`src/rtl/write_port.sv`:
```
// Write side of a 32 x 32-bit register file: one committed write per clock, r0 reads as zero.
// Also exports a registered record of the last commit and a saturating commit counter.
module write_port (
  input  logic        clock,
  input  logic        ctrl_reset,
  input  logic        ctrl_writeEnable,
  input  logic [4:0]  ctrl_writeReg,
  input  logic [31:0] data_writeReg,
  output logic [31:0] q0,
  output logic [31:0] q1,
  output logic [31:0] q2,
  output logic [31:0] q3,
  output logic [31:0] q4,
  output logic [31:0] q5,
  output logic [31:0] q6,
  output logic [31:0] q7,
  output logic [31:0] q8,
  output logic [31:0] q9,
  output logic [31:0] q10,
  output logic [31:0] q11,
  output logic [31:0] q12,
  output logic [31:0] q13,
  output logic [31:0] q14,
  output logic [31:0] q15,
  output logic [31:0] q16,
  output logic [31:0] q17,
  output logic [31:0] q18,
  output logic [31:0] q19,
  output logic [31:0] q20,
  output logic [31:0] q21,
  output logic [31:0] q22,
  output logic [31:0] q23,
  output logic [31:0] q24,
  output logic [31:0] q25,
  output logic [31:0] q26,
  output logic [31:0] q27,
  output logic [31:0] q28,
  output logic [31:0] q29,
  output logic [31:0] q30,
  output logic [31:0] q31,
  output logic        wb_valid,
  output logic [4:0]  wb_reg,
  output logic [31:0] wb_data,
  output logic [15:0] write_count
);

  logic [31:0] w_onehot;
  logic        w_commit;
  logic [31:0] r_regs [1:31];
  logic        r_wb_valid;
  logic [4:0]  r_wb_reg;
  logic [31:0] r_wb_data;
  logic [15:0] r_count;

  // Bit 0 of the decode marks a write to r0, which is dropped.
  always_comb begin
    w_onehot = 32'b1 << ctrl_writeReg;
    w_commit = ctrl_writeEnable && !w_onehot[0] && !ctrl_reset;
  end

  always_ff @(posedge clock) begin
    if (ctrl_reset) begin
      for (int i = 1; i < 32; i++) r_regs[i] <= '0;
      r_wb_valid <= 1'b0;
      r_wb_reg   <= '0;
      r_wb_data  <= '0;
      r_count    <= '0;
    end else begin
      for (int i = 1; i < 32; i++) begin
        if (ctrl_writeEnable && w_onehot[i]) r_regs[i] <= data_writeReg;
      end
      r_wb_valid <= w_commit;
      if (w_commit) begin
        r_wb_reg  <= ctrl_writeReg;
        r_wb_data <= data_writeReg;
        if (r_count != 16'hFFFF) r_count <= r_count + 16'd1;
      end
    end
  end

  assign q0  = 32'h0;
  assign q1  = r_regs[1];
  assign q2  = r_regs[2];
  assign q3  = r_regs[3];
  assign q4  = r_regs[4];
  assign q5  = r_regs[5];
  assign q6  = r_regs[6];
  assign q7  = r_regs[7];
  assign q8  = r_regs[8];
  assign q9  = r_regs[9];
  assign q10 = r_regs[10];
  assign q11 = r_regs[11];
  assign q12 = r_regs[12];
  assign q13 = r_regs[13];
  assign q14 = r_regs[14];
  assign q15 = r_regs[15];
  assign q16 = r_regs[16];
  assign q17 = r_regs[17];
  assign q18 = r_regs[18];
  assign q19 = r_regs[19];
  assign q20 = r_regs[20];
  assign q21 = r_regs[21];
  assign q22 = r_regs[22];
  assign q23 = r_regs[23];
  assign q24 = r_regs[24];
  assign q25 = r_regs[25];
  assign q26 = r_regs[26];
  assign q27 = r_regs[27];
  assign q28 = r_regs[28];
  assign q29 = r_regs[29];
  assign q30 = r_regs[30];
  assign q31 = r_regs[31];

  assign wb_valid    = r_wb_valid;
  assign wb_reg      = r_wb_reg;
  assign wb_data     = r_wb_data;
  assign write_count = r_count;

endmodule

```
`config.mk`:
```
export PLATFORM = ihp-sg13g2
export DESIGN_NAME = write_port
export DESIGN_NICKNAME = d
export VERILOG_FILES = /design/src/rtl/write_port.sv
export SDC_FILE = /design/constraint.sdc
export NUM_CORES = 1
export LEC_CHECK = 0
export ABC_CLOCK_PERIOD_IN_PS = 3650
export BUFFER_PORTS_ARGS = -buffer_cell sg13g2_buf_4
export CORE_ASPECT_RATIO = 2
export CORE_UTILIZATION = 45
export CTS_BUF_LIST = sg13g2_buf_2
export DETAILED_ROUTE_END_ITERATION = 6
export PLACE_DENSITY_LB_ADDON = 0.12
export SLEW_MARGIN = 25
export SYNTH_ARGS = -nofsm -noshare
export SYNTH_HDL_FRONTEND = slang
export SYNTH_SLANG_ARGS = --single-unit
export TNS_END_PERCENT = 1
```
`constraint.sdc`:
```
create_clock -name clock -period 3.65 [get_ports clock]
set_input_delay 0.73 -clock clock [delete_from_list [all_inputs] [get_ports clock]]
set_output_delay 0.73 -clock clock [all_outputs]
set_load 0.005 [all_outputs]
```
Word level (Yosys, flattened, before mapping):

Memory sizes are Yosys's and may differ from the RTL's.
Index checks and enable logic that the tools add are counted.

* word-level logic and storage cells: 201
* input bits: 40
* memories kept: 1
* bits in writable memories: 992
* register bits: 54
* output and inout bits: 1078

Memories
* r_regs: depth 31, width 32, rd ports 31, clocked after Yosys merged registers in 0, write ports 31, RTL line 49 `logic [31:0] r_regs [1:31];`

* $add $sub $neg: 1
* mux-type cells: 126
* bitwise logic cells: 31
* reduce and logical (&&, ||, !) cells: 36
* equal/unequal tests: 1
* shift-type cells: 1

Operator list (number)
* $mux W32: 31
* $mux W1: 95
* $logic_and A1 B1 Y1: 33
* $shl A1 B5 Y32 const A: 1
* $or A1 B1 Y1: 31
* $add A16 B1 Y16 const B: 1
* $ne A16 B16 Y1 const B: 1
* $logic_not A1 Y1: 2
* $reduce_and A2 Y1: 1

Longest topological paths before layout:

Gate-level depths: netlist of run 1.

* word-level depth: 6
* depth in mapped cells: 10
* gate-level depth less buffers: 6

Worst setup path before layout of run 1:

No wires, ideal clock.

* path type: input to register
* start point: input port ctrl_reset
* end point: register r_count[11] (netlist: write_count[11])
* data required time: 3.524 ns
* library setup time: 0.126 ns
* path slack: 1.905 ns
* cell stages on the path: 10
* arrival time: 1.619 ns
* path buffers: 4
* cells stage by stage: buf_8 > nand2b_2 > buf_8 > a21o_1 > buf_8 > inv_8 > nand4_1 > buf_4 > or3_1 > a21oi_2

* word-level cells in the longest chain between the ends: 3

RTL lines
* start, declared: RTL line 5 `input logic ctrl_reset,`
* $logic_not A1 Y1: RTL line 58 `w_commit = ctrl_writeEnable && !w_onehot[0] && !ctrl_reset;`
* $logic_and A1 B1 Y1: RTL line 58
* $reduce_and A2 Y1 (no line)
* end signal, assigned: RTL line 76 `if (r_count != 16'hFFFF) r_count <= r_count + 16'd1;`
* end, declared: RTL line 53 `logic [15:0] r_count;`

Several ways; a longest one is shown, not always the timed one.
A chain may end at the register's enable or synchronous reset.

==> metrics.md, run 1 <==
| Metric | Value |
|---|---|
| Worst R2R Path Depth | `6` |
| Biggest register | `r_regs` |
| Static Leak | `5590 nW` |
| Clock share of power | `21.1%` |
| Gate power share | `4.6%` |
| Area leader, netlist | `dfrbpq_1` |
| Seq cells post-synth | `1046` |
| Most common cell in the netlist | `dfrbpq_1` |
| Clock Path Buffers | `4` |
| Peak VDD IR | `7530 uV` |
| Area growth syn-to-layout | `28.8%` |
| Dpl hpwl | `209000 um` |
| Setup WS pre-CTS | `0.799 ns` |
| Worst endpoint required time | `4.34 ns` |
| Top post-synthesis cells by area | `dfrbpq_1 59%, o21ai_1 9.5%, nand2b_1 9.5%` |
| Setup ws final | `1.16 ns` |
| CTS tree | `done` |
| CTS Buf Count | `267` |
| Cell mode on critical path | `buf_2` |
| Global-route wire length before repair | `353000 um` |
| Via/cell ratio | `5.29` |
| H-Tree Depth | `5` |
| Syn Area/Cell | `18.4 um2` |
| Cells after synthesis | `4686` |
| DRT antenna net count | `0` |
| Tcrit/Tclk final | `68.2%` |
| Yosys top cell area share | `59.4%` |
| Initial antenna violation count | `7` |
| Die Y-Extent | `654 um` |
| Rel. slew slack | `70.3%` |
| RR Startpoint | `write_count[0]` |
| Worst-path cell chain | `dlygate4sd3_1, buf_4, buf_1, nor2b_2, nand3_1, nor2_1, buf_2, buf_2, nand2_1, o21ai_1` |
| Routed wl Metal4 | `6210 um` |
| Failing checks | `max-fanout violations` |
| Worst-path cell with the longest stage delay | `nor2_1` |
| CP Buf/Inv Count | `5` |
| Largest net degree at the start of global routing | `17` |
| Worst hold endpoint | `wb_reg[1]` |
| Register share of total power | `74.2%` |
| Top post-synthesis cells by count | `1046 x dfrbpq_1, 947 x nand2_1, 903 x o21ai_1` |
| Gp weighted congestion | `0.662` |
| Mapped Area | `86200 um2` |
| Slew @ Worst Pin | `0.745 ns` |
| Fraction of layout cells with a size suffix above 1 | `20.1%` |
| YS warnings | `2` |
| Max stage delay on crit path | `0.65 ns` |
| Vias in the first global route | `39400` |
| Crit path time final | `2.49 ns` |
| Die Wd | `345 um` |
| # setup viols final | `0` |
| Setup Crit Path Kind | `input pin to register` |
| Crit-path leading delay family | `simple AND/OR/NAND/NOR gates` |
| Final instance area | `111000 um2` |
| Avg WL per Cell | `35.0 um` |
| DP Area | `108000 um2` |
| Crit path DAT | `3.18 ns` |
| Crit. End Element | `register` |
| Worst clock skew | `0.00773 ns` |
| Initial Util | `45.3%` |
| Maxcap violations | `0` |
| Port Buffers | `1085` |
| Metal3 routed WL | `128000 um` |
| Core Footprint | `190000 um2` |
| Setup TNS | `0 ns` |
| Hold Crit Depth | `4` |
| Clock root buffer | `buf_2` |
| Worst-path clk slew | `0.07 ns` |
| WL final | `258000 um` |
| FMAX | `401 MHz` |
| DR pass1 iterations | `4` |
| Fin nets | `7331` |
| Worst setup SP type | `input pin` |
| Reg2Reg Setup Slack | `2.28 ns` |
| PwrDens | `189 nW/um2` |
| # DRC | `0` |
| IO Count | `1118` |
| FF-to-FF End | `write_count[10]` |
| Max-fanout violation count | `1` |
| GRT Total Usage | `14.3%` |
| CP Max Fanout | `8` |
| Iteration-0 DRC Markers | `2015` |
| Hold Crit Class | `input pin to register` |
| RSZ-0062 raised after global routing | `false` |
| Grt ovf | `0` |
| Final Max Tran Viols | `0` |
| Placed Cells | `6984` |
| Number of flip-flops in the largest register | `992` |
| Net Switching | `3.54 mW` |
| Most used flip-flop cell after synthesis | `dfrbpq_1` |
| Final hold vios | `0` |
| Sw Ratio | `16.9%` |
| Synth cell types | `39` |
| Vias | `38900` |
| Num tapcells | `0` |
| Non-filler cells, final | `7360` |
| Int Power | `17.4 mW` |
| DRT Metal2 WL | `124000 um` |
| Status | `complete, but fails checks` |
| Die area | `225000 um2` |
| Sequential fraction of the synthesis area | `59.4%` |
| Worst-Skew Late Latency | `0.84 ns` |
| Hold Crit Start | `ctrl_writeEnable` |
| Row count | `163` |
| Clock Sink Count | `1046` |
## power by group through the flow
stage | Sequential (mW) | Clock [mW] | Combinational (mW)
after global placement | 15.8 | 0 | 0.927
final | 15.5 | 4.43 | 0.974
after global routing | 15.5 | 4.88 | 1.06
after CTS | 15.5 | 4.36 | 0.945
after detailed placement | 15.8 | 0 | 0.928
after floorplan | 15.8 | 0 | 0.558
## worst reg2reg max path, stage delays in order, from the launching register on
cell and delay, ns:
dfrbpq_1 0.26, and3_2 0.20, and4_1 0.20, nand4_1 0.18
buf_1 0.18, or3_1 0.17, a21oi_2 0.07
## how the worst max path moves through the flow
stage,start,to,slack (ns),cells past startpoint
2_1_floorplan,ctrl_reset,write_count[11],1.91,10
3_3_place_gp,ctrl_reset,r_regs[0][276],0.87,9
3_5_place_dp,ctrl_reset,r_regs[0][987],0.80,9
4_1_cts,ctrl_writeReg[4],r_regs[0][987],1.43,9
5_1_grt,ctrl_reset,r_regs[0][987],1.25,10
6_report,ctrl_reset,r_regs[0][987],1.16,10
## layer usage
metal	vias to the layer above	track usage, %	share of wire (%)
Metal5	-	0	0.0058
Metal4	4	0.278	2.4
Metal3	705	25.8	50
Metal2	18200	31.7	48
Metal1	20000	-	-
## cells in the final DEF (no fill, tap or decap), drive strengths merged, types with 28 or more instances in the layout
cell / synthesis / routed
dlygate4sd3: 0 / 38
nand2: 979 / 979
a21oi: 46 / 46
inv: 7 / 70
dfrbpq: 1046 / 1046
tiehi: 1 / 1046
nor2: 28 / 28
buf: 522 / 2017
mux2: 96 / 96
nand2b: 902 / 902
o21ai: 903 / 903
tielo: 1 / 32
nor2b: 100 / 100
## what timing repair did
action / in CTS / in global routing
setup endpoints to repair: 0 / 0
endpoints found under the hold margin: 43 / 63
hold buffers: 19 / 19
setup buffers: 0 / 0
gates resized for setup: 0 / 0
## kinds of logic after synthesis
family | after synthesis | share of synthesized area, %
simple gates | 2059 | 20.0
compound gates | 952 | 10.1
mux | 96 | 2.02
buf+inv | 529 | 8.49
xor+xnor | 2 | 0.0337
flops | 1046 | 59.4
other cells | 2 | 0.0168
## stage by stage
| stage | hold slack, ns | power, mW | util [%] |
|---|---|---|---|
| 2_1_floorplan | 0.285 | 16.4 | - |
| 3_3_place_gp | 0.290 | 16.8 | 56.5 |
| 3_5_place_dp | 0.294 | 16.8 | 56.5 |
| 4_1_cts | 0.000525 | 20.9 | 58.1 |
| 5_1_grt | 0.0151 | 21.5 | 58.3 |
| 6_report | 0.208 | 20.9 | 58.3 |
## final cells by class
type / instances / area (um2)
multi-input cells: 3109 / 27600
flip-flops and latches: 1046 / 51200
tie cells: 1078 / 7820
diodes: 2 / 10.9
fillers: 10400 / 79400
repair buffers: 1782 / 21400
clock inverters: 63 / 359
inverters: 7 / 50.8
clock buffers: 273 / 2480
Power figures use the tool's default switching activity.
==> run 2, diff against run 1 <==
Settings changed: ABC_AREA from default to 1, ABC_CLOCK_PERIOD_IN_PS 3650 to 2300.
Clock period 3.65 ns to 2.3 ns, I/O delays scaled along.
==> run 2 against run 1 <==
  * The flow still finishes with violations (max-fanout violations)
  * Non-clock buffer count fell by 93
  * Register-to-register slack got worse by 2.0 ns
  * Sequential cell count did not move
  * Sequential share of layout area rose by 4.3 points
  * Count of clock-buffer cells in the layout did not move
  * Utilization rose by 4.8 points
  * Global-route usage rose by 2.0 points
  * Sequential power rose by 59%
  * Combinational power rose by 55%
  * Via count fell by 9.5%
  * Die area fell by 14%
  * Critical endpoint is now write_count[3]
==> metrics.md, run 2 <==
| Metric | Value |
|---|---|
| # setup viols final | `0` |
| Synth cell types | `22` |
| Via/cell ratio | `5.46` |
| Non-filler cells, final | `6450` |
| Biggest register | `r_regs` |
| Worst endpoint required time | `2.99 ns` |
| RSZ-0062 raised after global routing | `false` |
| Core Footprint | `161000 um2` |
| Top post-synthesis cells by area | `dfrbpq_1 70%, o21ai_1 13%, nand2_1 10%` |
| Max stage delay on crit path | `0.27 ns` |
| Max-fanout violation count | `2` |
| Highest metal used | `Metal5` |
| Row count | `150` |
| DRT antenna net count | `0` |
| Setup Crit Path Kind | `register to register` |
| Status | `complete, but fails checks` |
| Fin nets | `6396` |
| Total power draw | `33.2 mW` |
| Failing checks | `max-fanout violations` |
| Cell mode on critical path | `nor3_2` |
| Grt ovf | `0` |
| Placed Cells | `6049` |
| Clock Path Buffers | `4` |
| PostCTS Resize Cnt | `0` |
| Maxcap violations | `0` |
| Seq cells post-synth | `1046` |
| Final hold vios | `0` |
| CTS Buf Count | `265` |
| H-Tree Depth | `5` |
| Worst clock skew | `0.0374 ns` |
| Iteration-0 DRC Markers | `2459` |
| Vias | `35200` |
| Most common cell in the netlist | `dfrbpq_1` |
| Largest net degree at the start of global routing | `17` |
| Yosys top cell area share | `70.2%` |
| Area leader, netlist | `dfrbpq_1` |
| FMAX | `489 MHz` |
| Number of flip-flops in the largest register | `992` |
| YS warnings | `2` |
| Worst hold slack | `0.179 ns` |
| Fraction of layout cells with a size suffix above 1 | `23.0%` |
| Crit path time final | `2.04 ns` |
| Num tapcells | `0` |
| Mapped Area | `73000 um2` |
| Die Wd | `320 um` |
| Worst-path clk slew | `0.07 ns` |
| Slew @ Worst Pin | `0.829 ns` |
| DR pass1 iterations | `6` |
| Tcrit/Tclk final | `88.8%` |
| CP Max Fanout | `6` |
| Leading cell types in the layout, fill and taps excluded | `1111 x buf_4, 1046 x dfrbpq_1, 1046 x tiehi` |
| DRT Metal2 WL | `119000 um` |
| Hold Crit Class | `input pin to register` |
| WL final | `248000 um` |
| Avg WL per Cell | `38.4 um` |
| Crit. End Element | `register` |
| Clock root buffer | `buf_2` |
| Most used flip-flop cell after synthesis | `dfrbpq_1` |
| IO Count | `1118` |
| Crit path DAT | `2.74 ns` |
| Crit-path leading delay family | `simple AND/OR/NAND/NOR gates` |
| Port Buffers | `1085` |
| Clock Sink Count | `1046` |
| Area growth syn-to-layout | `39.1%` |
| Initial Util | `45.3%` |
| Die Y-Extent | `605 um` |
| Routed wl Metal4 | `8860 um` |
| PwrDens | `327 nW/um2` |
| Final Max Tran Viols | `0` |
| CP Buf/Inv Count | `4` |
| Peak VDD IR | `19700 uV` |
| Layout fillers | `8177` |
| CTS tree | `done` |
| Syn Area/Cell | `19.5 um2` |
| Worst-Skew Late Latency | `0.84 ns` |
| Dpl hpwl | `201000 um` |
| Worst-path cell with the longest stage delay | `dfrbpq_1` |
| Metal3 routed WL | `120000 um` |
| Sequential fraction of the synthesis area | `70.2%` |
| Most common cell after layout, fill and taps aside | `buf_4` |
| Top post-synthesis cells by count | `1046 x dfrbpq_1, 1042 x nand2_1, 1032 x o21ai_1` |
| Worst setup SP type | `register` |
| Setup TNS | `0 ns` |
| # DRC | `0` |
| Static Leak | `4360 nW` |
| Initial antenna violation count | `7` |
| Global-route wire length before repair | `335000 um` |
| Die area | `193000 um2` |
| DP Area | `98000 um2` |
| Vias in the first global route | `35100` |
| Final instance area | `102000 um2` |
| Cells after synthesis | `3739` |
| GRT Total Usage | `16.3%` |
| Rel. slew slack | `66.9%` |
| Gp weighted congestion | `0.707` |
| Worst-path cell chain | `nand2_2, nor3_2, nand4_1, buf_2, nor3_2, nand4_1, buf_2, nor3_2, nand3_1, nand2_2, inv_8, buf_1, nor2_2, nor2_1` |
==> run 2: cell count changes after synthesis, sizes merged, moves of 7 or more <==
cell	previous run	this run
mux2	96	0
nor4	9	16
nand2b	902	3
nor2b	100	0
nand3	7	18
xnor2	2	11
nand2	979	1044
nor3	12	4
a21oi	46	74
o21ai	903	1032
inv	7	49
buf	522	415
==> run 2: worst paths after layout <==
path | slack [ns] | cells after the start | from | endpoint
worst max-delay path | 0.26 | 14 | write_count[0] | write_count[3]
worst min-delay path | 0.18 | 3 | data_writeReg[19] | r_regs[0][307]
worst max register to register | 0.26 | 14 | write_count[0] | write_count[3]
worst min register to register | 0.30 | 2 | r_regs[0][195] | r_regs[0][195]
==> run 2: where the power goes <==
part           switching [mW]  internal, mW
logic                    1.08         0.425
clock network            4.53          2.45
registers              0.0878          24.6
total                    5.70          27.5
==> run 2: metrics by stage <==
stage               setup slack, ns  util [%]
floorplan                     0.689         -
detailed placement            0.167      60.8
global route                 0.0302      63.0
CTS                           0.146      62.8
finish                        0.257      63.1
global placement              0.195      60.8
==> run 2: worst reg2reg max path: stages (launching register included) <==
cell	delay (ns)
dfrbpq_1	0.27
nand2_2	0.10
nor3_2	0.16
nand4_1	0.14
buf_2	0.11
nor3_2	0.15
nand4_1	0.15
buf_2	0.12
nor3_2	0.13
nand3_1	0.16
nand2_2	0.14
inv_8	0.05
buf_1	0.14
nor2_2	0.06
nor2_1	0.05
==> run 2: cells by family after synthesis <==
logic type             count (synthesis)  share of synthesized area [%]
AO/OA/AOI/OAI                       1106                           13.7
flip-flops                          1046                           70.2
XOR/XNOR                              11                          0.219
buffers and inverters                464                           4.57
AND/OR/NAND/NOR                     1110                           11.3
other                                  2                         0.0199
==> run 2: final cells by class <==
class                   instances  area [um2]  area share [%]
inverters                      49         279           0.275
repair buffers               1689       20800            20.5
flip-flops and latches       1046       51200            50.4
clock inverters                81         468           0.461
multi-input cells            2227       18400            18.1
diodes                          7        38.1          0.0375
clock buffers                 273        2480            2.44
tie cells                    1078        7820            7.70
==> run 2: repair_timing <==
action                                  4_1_cts  5_1_grt
hold endpoints to repair                     21       68
endpoints found under the setup margin        0       11
setup buffers                                 0        4
hold buffers                                 14       22
==> run 2: per-layer routing <==
metal / up-vias / GRT usage, %
Metal1: 17300 / -
Metal2: 16900 / 37.3
Metal3: 940 / 28.1
Metal4: 17 / 0.579
Metal5: - / 0
